<file path="src/rtl/ws2812_pkg.sv">
// ws2812_pkg: shared types and constants for the WS2812 strip driver.
//   state_t  - frame FSM states (IDLE, LOAD, SHIFT, LATCH)
//   phase_t  - wire phase codes inside one bit cell (PH_HIGH, PH_DATA, PH_LOW)
//   BPP_RGB / BPP_RGBW - the two legal bits-per-pixel values
package ws2812_pkg;

   typedef enum logic [1:0] {
      IDLE  = 2'd0,
      LOAD  = 2'd1,
      SHIFT = 2'd2,
      LATCH = 2'd3
   } state_t;

   typedef enum logic [1:0] {
      PH_HIGH = 2'd0,
      PH_DATA = 2'd1,
      PH_LOW  = 2'd2
   } phase_t;

   localparam int unsigned BPP_RGB  = 24;
   localparam int unsigned BPP_RGBW = 32;

endpackage

</file>
<file path="src/rtl/ws2812_phase_timer.sv">
// ws2812_phase_timer: CLK_DIV prescaler that marks the last clk cycle of each
// wire phase.
//   clk   - phase-rate clock
//   rst_n - asynchronous active-low reset
//   en    - count while high; held at zero while low
//   clr   - synchronous restart so the next cycle is the first of a phase
//   tick  - high on the last cycle of the current phase
module ws2812_phase_timer #(
   parameter int unsigned CLK_DIV = 1
) (
   input  logic clk,
   input  logic rst_n,
   input  logic en,
   input  logic clr,
   output logic tick
);

   localparam int unsigned CW = $clog2(CLK_DIV + 1);
   localparam logic [CW-1:0] CNT_MAX = CW'(CLK_DIV - 1);

   logic [CW-1:0] cnt_q, cnt_d;

   // tick depends only on the register so clr (derived from tick) cannot loop
   assign tick = en && (cnt_q == CNT_MAX);

   always_comb begin
      cnt_d = cnt_q + CW'(1);
      if (clr || !en || tick) begin
         cnt_d = '0;
      end
   end

   always_ff @(posedge clk or negedge rst_n) begin
      if (!rst_n) begin
         cnt_q <= '0;
      end else begin
         cnt_q <= cnt_d;
      end
   end

endmodule

</file>
<file path="src/rtl/ws2812_strip_driver.sv">
// ws2812_strip_driver: streams NUM_LEDS pixels of BPP bits to a WS2812 strip.
// Each bit is three phases of CLK_DIV clocks: high, data, low. A frame ends
// with LATCH_PHASES low phases.
//   clk, rst_n        - clock and asynchronous active-low reset
//   start             - frame request (ignored while busy)
//   pix_valid/pix_data/pix_ready - pixel handshake, MSB-first word
//   dout              - registered serial line
//   busy              - state is not IDLE
//   frame_done        - pulse on the last LATCH cycle of a complete frame
//   underrun          - pulse when the frame is aborted for lack of a pixel
// Build option: define WS2812_GRB_EN to send the captured word as G,R,B[,W].
module ws2812_strip_driver
   import ws2812_pkg::*;
#(
   parameter int unsigned NUM_LEDS     = 8,
   parameter int unsigned BPP          = 24,
   parameter int unsigned CLK_DIV      = 1,
   parameter int unsigned LATCH_PHASES = 24
) (
   input  logic           clk,
   input  logic           rst_n,
   input  logic           start,
   input  logic           pix_valid,
   input  logic [BPP-1:0] pix_data,
   output logic           pix_ready,
   output logic           dout,
   output logic           busy,
   output logic           frame_done,
   output logic           underrun
);

   localparam int unsigned LATCH_CYC = LATCH_PHASES * CLK_DIV;
   localparam int unsigned BW        = $clog2(BPP);
   localparam int unsigned PW        = $clog2(NUM_LEDS + 1);
   localparam int unsigned LW        = $clog2(LATCH_CYC + 1);

   state_t          state_q, state_d;
   phase_t          phase_q, phase_d;
   logic [BW-1:0]   bit_q, bit_d;
   logic [PW-1:0]   pix_cnt_q, pix_cnt_d;
   logic [LW-1:0]   latch_q, latch_d;
   logic [BPP-1:0]  shreg_q, shreg_d;
   logic            dout_q, dout_d;
   logic            underrun_q, underrun_d;
   logic            abort_q, abort_d;
   logic            tick;
   logic [BPP-1:0]  pix_word;

`ifdef WS2812_GRB_EN
   assign pix_word = {pix_data[BPP-9 -: 8], pix_data[BPP-1 -: 8], pix_data[BPP-17:0]};
`else
   assign pix_word = pix_data;
`endif

   // Timer restarts on every state change so LOAD timeout and the first
   // SHIFT phase both begin from a fresh count.
   ws2812_phase_timer #(
      .CLK_DIV (CLK_DIV)
   ) u_phase_timer (
      .clk   (clk),
      .rst_n (rst_n),
      .en    ((state_q == LOAD) || (state_q == SHIFT)),
      .clr   (state_d != state_q),
      .tick  (tick)
   );

   always_comb begin
      state_d    = state_q;
      phase_d    = phase_q;
      bit_d      = bit_q;
      pix_cnt_d  = pix_cnt_q;
      latch_d    = latch_q;
      shreg_d    = shreg_q;
      abort_d    = abort_q;
      underrun_d = 1'b0;
      pix_ready  = 1'b0;

      unique case (state_q)
         IDLE: begin
            if (start) begin
               state_d   = LOAD;
               pix_cnt_d = '0;
               abort_d   = 1'b0;
            end
         end
         LOAD: begin
            pix_ready = 1'b1;
            if (pix_valid) begin
               shreg_d = pix_word;
               bit_d   = BW'(BPP - 1);
               phase_d = PH_HIGH;
               state_d = SHIFT;
            end else if (tick) begin
               underrun_d = 1'b1;
               abort_d    = 1'b1;
               latch_d    = '0;
               state_d    = LATCH;
            end
         end
         SHIFT: begin
            if (tick) begin
               unique case (phase_q)
                  PH_HIGH: phase_d = PH_DATA;
                  PH_DATA: phase_d = PH_LOW;
                  default: begin
                     phase_d = PH_HIGH;
                     shreg_d = {shreg_q[BPP-2:0], 1'b0};
                     if (bit_q == '0) begin
                        pix_cnt_d = pix_cnt_q + PW'(1);
                        if (pix_cnt_q == PW'(NUM_LEDS - 1)) begin
                           latch_d = '0;
                           state_d = LATCH;
                        end else begin
                           state_d = LOAD;
                        end
                     end else begin
                        bit_d = bit_q - BW'(1);
                     end
                  end
               endcase
            end
         end
         LATCH: begin
            if (latch_q == LW'(LATCH_CYC - 1)) begin
               latch_d = '0;
               state_d = IDLE;
            end else begin
               latch_d = latch_q + LW'(1);
            end
         end
         default: state_d = IDLE;
      endcase

      // dout is registered, so it is derived from the next-cycle state/phase
      dout_d = (state_d == SHIFT) &&
               ((phase_d == PH_HIGH) || ((phase_d == PH_DATA) && shreg_d[BPP-1]));
   end

   always_ff @(posedge clk or negedge rst_n) begin
      if (!rst_n) begin
         state_q    <= IDLE;
         phase_q    <= PH_HIGH;
         bit_q      <= '0;
         pix_cnt_q  <= '0;
         latch_q    <= '0;
         shreg_q    <= '0;
         dout_q     <= 1'b0;
         underrun_q <= 1'b0;
         abort_q    <= 1'b0;
      end else begin
         state_q    <= state_d;
         phase_q    <= phase_d;
         bit_q      <= bit_d;
         pix_cnt_q  <= pix_cnt_d;
         latch_q    <= latch_d;
         shreg_q    <= shreg_d;
         dout_q     <= dout_d;
         underrun_q <= underrun_d;
         abort_q    <= abort_d;
      end
   end

   assign dout       = dout_q;
   assign busy       = (state_q != IDLE);
   assign underrun   = underrun_q;
   assign frame_done = (state_q == LATCH) && (latch_q == LW'(LATCH_CYC - 1)) && !abort_q;

endmodule

</file>
<file path="config.mk">
export PLATFORM = ihp-sg13g2
export DESIGN_NAME = ws2812_strip_driver
export DESIGN_NICKNAME = d
export VERILOG_FILES = /design/src/rtl/ws2812_pkg.sv /design/src/rtl/ws2812_phase_timer.sv /design/src/rtl/ws2812_strip_driver.sv
export SDC_FILE = /design/constraint.sdc
export NUM_CORES = 1
export LEC_CHECK = 0
export ABC_AREA = 1
export BUFFER_PORTS_ARGS = -buffer_cell sg13g2_buf_1
export CAP_MARGIN = 40
export CORE_ASPECT_RATIO = 0.75
export CORE_MARGIN = 25
export CORE_UTILIZATION = 45
export DETAILED_ROUTE_END_ITERATION = 8
export PLACE_DENSITY = 0.67
export SLEW_MARGIN = 20
export SYNTH_ARGS = -nofsm -noshare
export SYNTH_HDL_FRONTEND = slang
export SYNTH_SLANG_ARGS = --single-unit
</file>
<file path="constraint.sdc">
create_clock -name clk -period 1.16 [get_ports clk]
set_input_delay 0.232 -clock clk [delete_from_list [all_inputs] [get_ports clk]]
set_output_delay 0.232 -clock clk [all_outputs]
set_load 0.02 [all_outputs]
</file>
==> run metrics, run 1 <==
status completed; sequential area share after synthesis 57.9%; max-fanout violation count 0; Reg area 2210 um2; multi-input combinational cell area 1350 um2; Leak 241 nW; DR DRC count 0; largest net degree at the start of global routing 9; num ports 33; die area 20300 um2; most frequent cells in the layout buf_1 (51), dfrbpq_1 (43), nand2_1 (42), inv_1 (39), o21ai_1 (34); mux cell area share after synthesis 0%; initial antenna violation count 0; pins over their slew limit 0; # Max-Cap Violations 0; Slew Limit Headroom 91.3%; Tap Count 0; worst-path fanout max 4; # setup viols final 0; crit share post-route 96.4%; startpoint types register; routed wire length 6930 um; Placer Congestion 0.476; DR pass1 iterations 4; Final ANT Viol Nets 0; Crit path required time 0.93 ns; dpl hpwl 5400 um; yosys warns 1; Worst-path clk slew 0.04 ns; Vias 1770; core area 7980 um2; Placed Area 4240 um2; area growth from synthesis to layout 16.9%; Root Driver buf_4; final design area excluding fillers 4450 um2; fillers 446; Compound-Gate Fraction of Synth Area 17.1%; Least-Margin Pin Slew 0.217 ns; share of layout cells above drive strength 1 12.6%; later-pin clock latency in the skew report 0.23 ns; area share of and/or/nand/nor cells after synthesis 17.4%; CTS Buffer Depth 2; CTS Buf Count 9; largest family of logic cells by synthesized area simple AND/OR/NAND/NOR gates; syn nets 268; Yosys cell types 21; Horiz. Die Dim 156 um; first-pass GRT wire length 11200 um; GRT overflow 0; ANT cells 0; Tmin final 1.12 ns; Syn Inst Count 240; final-stage net count 337; Arr. time, crit path 0.89 ns; critical path class register to primary output; Pwr Density 1230 nW/um2; maximum vdd drop 16.7 mV; GR Util All Layers 4.88%; Setup Skew 0.00467 ns; unrepaired setup endpoints after global routing yes; Rows 20; # clock sinks 45; Die Y 130 um; Pwr Total 5.48 mW; Post-Syn Area 3810 um2; # port buffers 32; worst hold path type input pin to register; XOR/XNOR Fraction of Synth Area 0.381%; drt initial violations 101; CP Capture Type primary output; Max Fclk 894 MHz; CTS H-tree lvls 3; vias per cell 5.71; CTS tree done; commonest non-fill, non-tap cell in the layout buf_1; Initial Util 47.7%; end-of-flow core utilization 55.8%; vias in the first global route 1864; wire per inst 22.4 um; Mapped Avg Cell Area 15.9 um2; final hold vios 0; Hold WS 0.180 ns; Yosys reg bits 45
## sequential cells by signal (all words and copies together) (netlist names)
register and flops:
dout 1, pix_cnt_q 4, shreg_q 24, state_q 2, latch_q 5, abort_q 1, bit_q 5, phase_q 2
underrun 1
## logic make-up (layout without fill, tap and decap cells)
group,Yosys count,in the layout
buf+inv,45,115
compound gates,67,67
xor+xnor,1,1
flops,45,45
simple gates,82,82
## synth_stat cells
master	number	area (um2)
inv_1	36	196
buf_4	1	14.5
nand4_1	1	10.9
a22oi_1	23	250
o21ai_1	34	308
a21oi_1	9	81.6
nor2_2	4	43.5
buf_2	3	27.2
nor3_1	2	18.1
nor2b_1	4	36.3
or2_1	1	9.07
nand2_2	4	43.5
a21o_1	1	12.7
dfrbpq_1	45	2200
nand2b_1	4	36.3
nand2_1	44	319
nor2_1	10	72.6
buf_1	2	14.5
inv_2	3	21.8
nand3_1	8	72.6
xnor2_1	1	14.5
## timing repair
| action | 4_1_cts | 5_1_grt |
|---|---|---|
| endpoints found under the setup margin | 1 | 20 |
| hold buffers | 0 | 0 |
| resized for setup | 4 | 5 |
| cloned | 0 | 0 |
| pin swaps | 0 | 2 |
| setup buffers | 0 | 6 |
## metal layers
layer	wire, um	global-route usage [%]
Metal5	0	0
Metal4	36	0
Metal3	3060	7.88
Metal2	3840	12.0
## area by class of cell
class | count | area share [%]
clock buffer | 9 | 2.93
clock inverter | 3 | 0.367
multi-input combinational | 150 | 30.3
sequential | 45 | 49.6
timing repair buffer | 64 | 11.9
inverter | 39 | 4.89
## critical path, cell delays in order (launching register included)
cell and delay, ns:
dfrbpq_2 0.21, nand2_2 0.07, nor2_2 0.07, nand3_1 0.11, nor3_2 0.08, buf_2 0.12
## final timing paths
kind / from / endpoint / slack [ns] / depth (start not counted)
hold / removal: pix_data[0] / shreg_q[0] / 0.18 / 3
setup / recovery: latch_q[0] / frame_done / 0.04 / 5
max in group asynchronous: rst_n / shreg_q[9] / 0.57 / 3
min in group asynchronous: rst_n / shreg_q[19] / 0.33 / 1
setup reg to reg: state_q[0] / dout / 0.11 / 10
hold reg to reg: bit_q[4] / bit_q[4] / 0.30 / 2
## metrics by stage
| step | setup WS [ns] | instances | setup TNS (ns) |
|---|---|---|---|
| after floorplan | 0.195 | 240 | 0 |
| after global placement | 0.128 | 293 | 0 |
| after detailed placement | 0.0850 | 293 | 0 |
| after CTS | 0.00233 | 305 | 0 |
| after global routing | -0.0577 | 310 | -0.0577 |
| final | 0.0416 | 310 | 0 |
## power breakdown
part / internal (mW) / switching, mW
clock: 0.293 / 0.332
sequential: 3.01 / 0.214
combinational: 0.630 / 0.999
(Power assumes the default switching activity.)
==> run 2: changes to the inputs <==
- CAP_MARGIN: 40 -> not set
- PLACE_DENSITY: 0.67 -> 0.7
- REMOVE_ABC_BUFFERS: not set -> 1
- clock period: 1.16 -> 1 ns (I/O delays scaled with it)
==> run metrics, run 2 (synthesized netlist as in run 1, its figures left out) <==
crit-path cells nand2_2, nor2_2, nand3_1, nor3_2, buf_2; critical path class register to primary output; Rows 20; Vias 1901; Tmin final 1.11 ns; Tap Count 0; Setup Skew 0.00674 ns; Least-Margin Pin Slew 0.240 ns; GRT overflow 0; status finished, violations left; Post-CTS Hold Buffers 0; ANT cells 0; launch point of the worst reg-to-reg path state_q[1]; later-pin clock latency in the skew report 0.23 ns; final-stage net count 356; worst-path fanout max 4; CP max stage cell dfrbpq_2; # Max-Cap Violations 0; Crit path required time 0.80 ns; pins over their slew limit 0; path depth of the worst reg2reg path 8; Reg2Reg Setup Slack 0 ns; Largest Register shreg_q; die area 20300 um2; Top Registers shreg_q (24), bit_q (5), latch_q (5); global-route track usage on Metal3 9.13%; first-pass GRT wire length 11900 um; Final ANT Viol Nets 0; largest net degree at the start of global routing 9; startpoint types register; total negative setup slack -0.115 ns; max-fanout violation count 0; Worst-path clk slew 0.04 ns; GR Util All Layers 5.16%; Hold Path Sink shreg_q[0]; Pwr Total 6.87 mW; CP Capture Type primary output; wire per inst 23.1 um; CTS tree done; initial antenna violation count 0; maximum vdd drop 22.8 mV; fillers 420; Pwr Density 1420 nW/um2; setup ws final -0.115 ns; crit share post-route 111%; vias in the first global route 1983; vias per cell 5.78; commonest non-fill, non-tap cell in the layout buf_1; DR DRC count 0; WP buf/inv 1; final hold vios 0; top cell family by delay on the critical path simple AND/OR/NAND/NOR gates; Metal2 Use GR 11.7%; Horiz. Die Dim 156 um; # port buffers 32; end-of-flow core utilization 60.7%; Largest register FFs 24; Initial Util 47.7%; R2R Path End bit_q[2]; share of layout cells above drive strength 1 20.4%; Max Fclk 897 MHz; Slew Limit Headroom 90.4%; num ports 33; Arr. time, crit path 0.91 ns; drt initial violations 139; failing checks setup timing; core area 7980 um2; routed wire length 7600 um; # setup viols final 1; unrepaired setup endpoints after global routing yes; hold_sp pix_data[0]; most frequent cells in the layout buf_1 (59), dfrbpq_1 (40), inv_1 (36), nand2_1 (36), o21ai_1 (34); Root Driver buf_4; DR pass1 iterations 4; dpl hpwl 5680 um; worst hold path type input pin to register; area growth from synthesis to layout 27.2%; CTS H-tree lvls 3; # clock sinks 45; Leak 227 nW; CTS Buf Count 9; Metal4 usage 0%; hold path depth 3; Placer Congestion 0.475; Die Y 130 um; CTS Buffer Depth 2; GRT busiest layer Metal2; slowest cell delay on critical path 0.21 ns
[run 2: final cells by class]
| cell class | count | area [um2] | area share [%] |
|---|---|---|---|
| flip-flops and latches | 45 | 2210 | 45.7 |
| multi-input cells | 150 | 1390 | 28.7 |
| repair buffers | 83 | 862 | 17.8 |
| inverters | 39 | 234 | 4.83 |
| clock buffers | 9 | 131 | 2.70 |
| clock inverters | 3 | 16.3 | 0.337 |
[run 2: worst max path at each step]
stage,depth (start not counted),endpoint,start
3_3_place_gp,7,pix_cnt_q[1],bit_q[1]
5_1_grt,5,frame_done,latch_q[1]
2_1_floorplan,9,dout,state_q[1]
3_5_place_dp,4,shreg_q[13],rst_n
4_1_cts,5,frame_done,latch_q[0]
6_report,5,frame_done,latch_q[1]
[run 2: what timing repair did]
action,in CTS,in global routing
setup buffers,2,12
gates resized for setup,10,36
pin swaps,3,14
setup endpoints to repair,4,39
[run 2: worst reg2reg max path, delay by kind of cell (launching register included)]
kind / cells / stage delay, ns
AOI/OAI and AO/OA: 1 / 0.06
buffers and inverters: 2 / 0.13
DFF: 1 / 0.22
and+or+nand+nor: 5 / 0.49
[run 2: report_power, final]
part | total, mW | switching [mW] | internal (mW)
combinational | 2.37 | 1.28 | 1.09
sequential | 3.76 | 0.260 | 3.50
clock | 0.733 | 0.394 | 0.339
[run 2: per-stage QoR]
stage | cells | setup WS [ns] | instance area [um2] | hold slack [ns]
6_report | 329 | -0.115 | 4840 | 0.137
5_1_grt | 329 | -0.215 | 4840 | 0.127
4_1_cts | 320 | -0.126 | 4610 | 0.128
3_5_place_dp | 306 | -0.0196 | 4420 | 0.289
3_3_place_gp | 305 | 0.0474 | 4410 | 0.286
2_1_floorplan | 234 | -0.134 | 3750 | 0.268
[run 2: per-layer routing]
layer | up-vias | routed length, um
Metal1 | 1009 | -
Metal2 | 844 | 3990
Metal3 | 44 | 3400
Metal4 | 4 | 195
Metal5 | - | 13
==> run 3: changes to the inputs <==
- PLACE_DENSITY: 0.7 -> 0.67
- clock period: 1 -> 1.1 ns (I/O delays scaled with it)
==> run metrics, run 3 (synthesized netlist as in run 1, its figures left out) <==
status finished, violations left; failing checks setup timing; CTS Buf Count 9; Metal4 routed WL 188 um; Least-Margin Pin Slew 0.205 ns; Post-CTS Hold Buffers 0; later-pin clock latency in the skew report 0.23 ns; # Max-Cap Violations 0; Metal2 WL 3870 um; largest net degree at the start of global routing 9; Horiz. Die Dim 156 um; # clock sinks 45; critical path class register to primary output; # port buffers 32; Largest Register shreg_q; unrepaired setup endpoints after global routing yes; maximum vdd drop 14.6 mV; worst-path fanout max 2; hold_sp pix_data[0]; first-pass GRT wire length 11500 um; # setup viols final 1; routed wl Metal3 3130 um; Die Y 130 um; slowest cell delay on critical path 0.20 ns; Worst Setup SP latch_q[1]; DR pass1 iterations 4; Leak 239 nW; DR DRC count 0; area growth from synthesis to layout 19.5%; final design area excluding fillers 4550 um2; Slew Limit Headroom 91.8%; CTS Buffer Depth 2; launch point of the worst reg-to-reg path latch_q[1]; ANT cells 0; Max Fclk 881 MHz; CTS tree done; crit share post-route 103%; highest metal used Metal4; vias per cell 5.75; Pwr Total 5.89 mW; share of layout cells above drive strength 1 15.9%; Pwr Density 1290 nW/um2; routed wire length 7180 um; Top Registers shreg_q (24), bit_q (5), latch_q (5); Initial Util 47.7%; Rows 20; Tap Count 0; die area 20300 um2; most frequent cells in the layout buf_1 (57), dfrbpq_1 (40), nand2_1 (39), inv_1 (37), o21ai_1 (34); startpoint types register; Worst-path clk slew 0.04 ns; Placer Congestion 0.463; final hold vios 0; max-fanout violation count 0; initial antenna violation count 0; Final ANT Viol Nets 0; CP max stage cell dfrbpq_2; GRT overflow 0; Arr. time, crit path 0.91 ns; CP Capture Type primary output; vias in the first global route 1934; commonest non-fill, non-tap cell in the layout buf_1; CTS H-tree lvls 3; GR Util All Layers 5.00%; setup ws final -0.0347 ns; Largest register FFs 24; dpl hpwl 5520 um; Crit path required time 0.88 ns; Tmin final 1.13 ns; core area 7980 um2; Placed Area 4250 um2; wire per inst 22.8 um; total negative setup slack -0.0347 ns; Vias 1812; Root Driver buf_4; drt initial violations 90; worst hold path type input pin to register; num ports 33; pins over their slew limit 0; end-of-flow core utilization 57.0%; Setup Skew 0.00709 ns; crit-path cells nand2_2, nor2_2, nand3_1, nor3_2, buf_2; final-stage net count 342
run 3: cell count changes in the layout (fill, tap and decap cells not counted), sizes merged:
cell | before | now
buf | 92 | 78
run 3: per-layer routing:
layer / global-route usage [%] / vias to the layer above
Metal5: 0 / -
Metal4: 0.0655 / 0
Metal3: 8.23 / 37
Metal2: 12.1 / 800
Metal1: - / 975
run 3: timing repair:
action                                  in CTS  in global routing
gates resized for setup                      6                 19
setup buffers                                3                  9
pin swaps                                    0                  7
endpoints found under the setup margin       1                 17
run 3: metrics by stage:
| step | hold WS [ns] | std cells | setup WS, ns |
|---|---|---|---|
| finish | 0.172 | 315 | -0.0347 |
| floorplan | 0.268 | 234 | -0.0342 |
| detailed placement | 0.284 | 292 | 0.0522 |
| global placement | 0.281 | 292 | 0.0985 |
| CTS | 0.167 | 307 | -0.0362 |
| global route | 0.158 | 315 | -0.113 |
run 3: report_power, final:
group | total, mW | switching, mW | internal [mW]
Sequential | 3.41 | 0.223 | 3.19
Clock | 0.666 | 0.357 | 0.309
Combinational | 1.82 | 1.10 | 0.721
run 3: final timing paths:
kind                       slack (ns)           to  depth (start not counted)
max in group asynchronous        0.53  shreg_q[10]                          2
setup / recovery                -0.03   frame_done                          5
hold reg to reg                  0.29     bit_q[4]                          2
min in group asynchronous        0.30   state_q[0]                          1
setup reg to reg                 0.08         dout                         10
hold / removal                   0.17   shreg_q[0]                          3
run 3: final cells by class:
| cell class | instances | area, um2 |
|---|---|---|
| multi-input cells | 150 | 1370 |
| inverters | 39 | 221 |
| repair buffers | 69 | 597 |
| clock buffers | 9 | 131 |
| fillers | 437 | 3430 |
| flip-flops and latches | 45 | 2210 |
| clock inverters | 3 | 16.3 |
run 3: worst max-delay path, delay by kind of cell, from the launching register on:
family,cells,cell delay [ns]
flops,1,0.20
buf+inv,1,0.12
simple gates,4,0.37
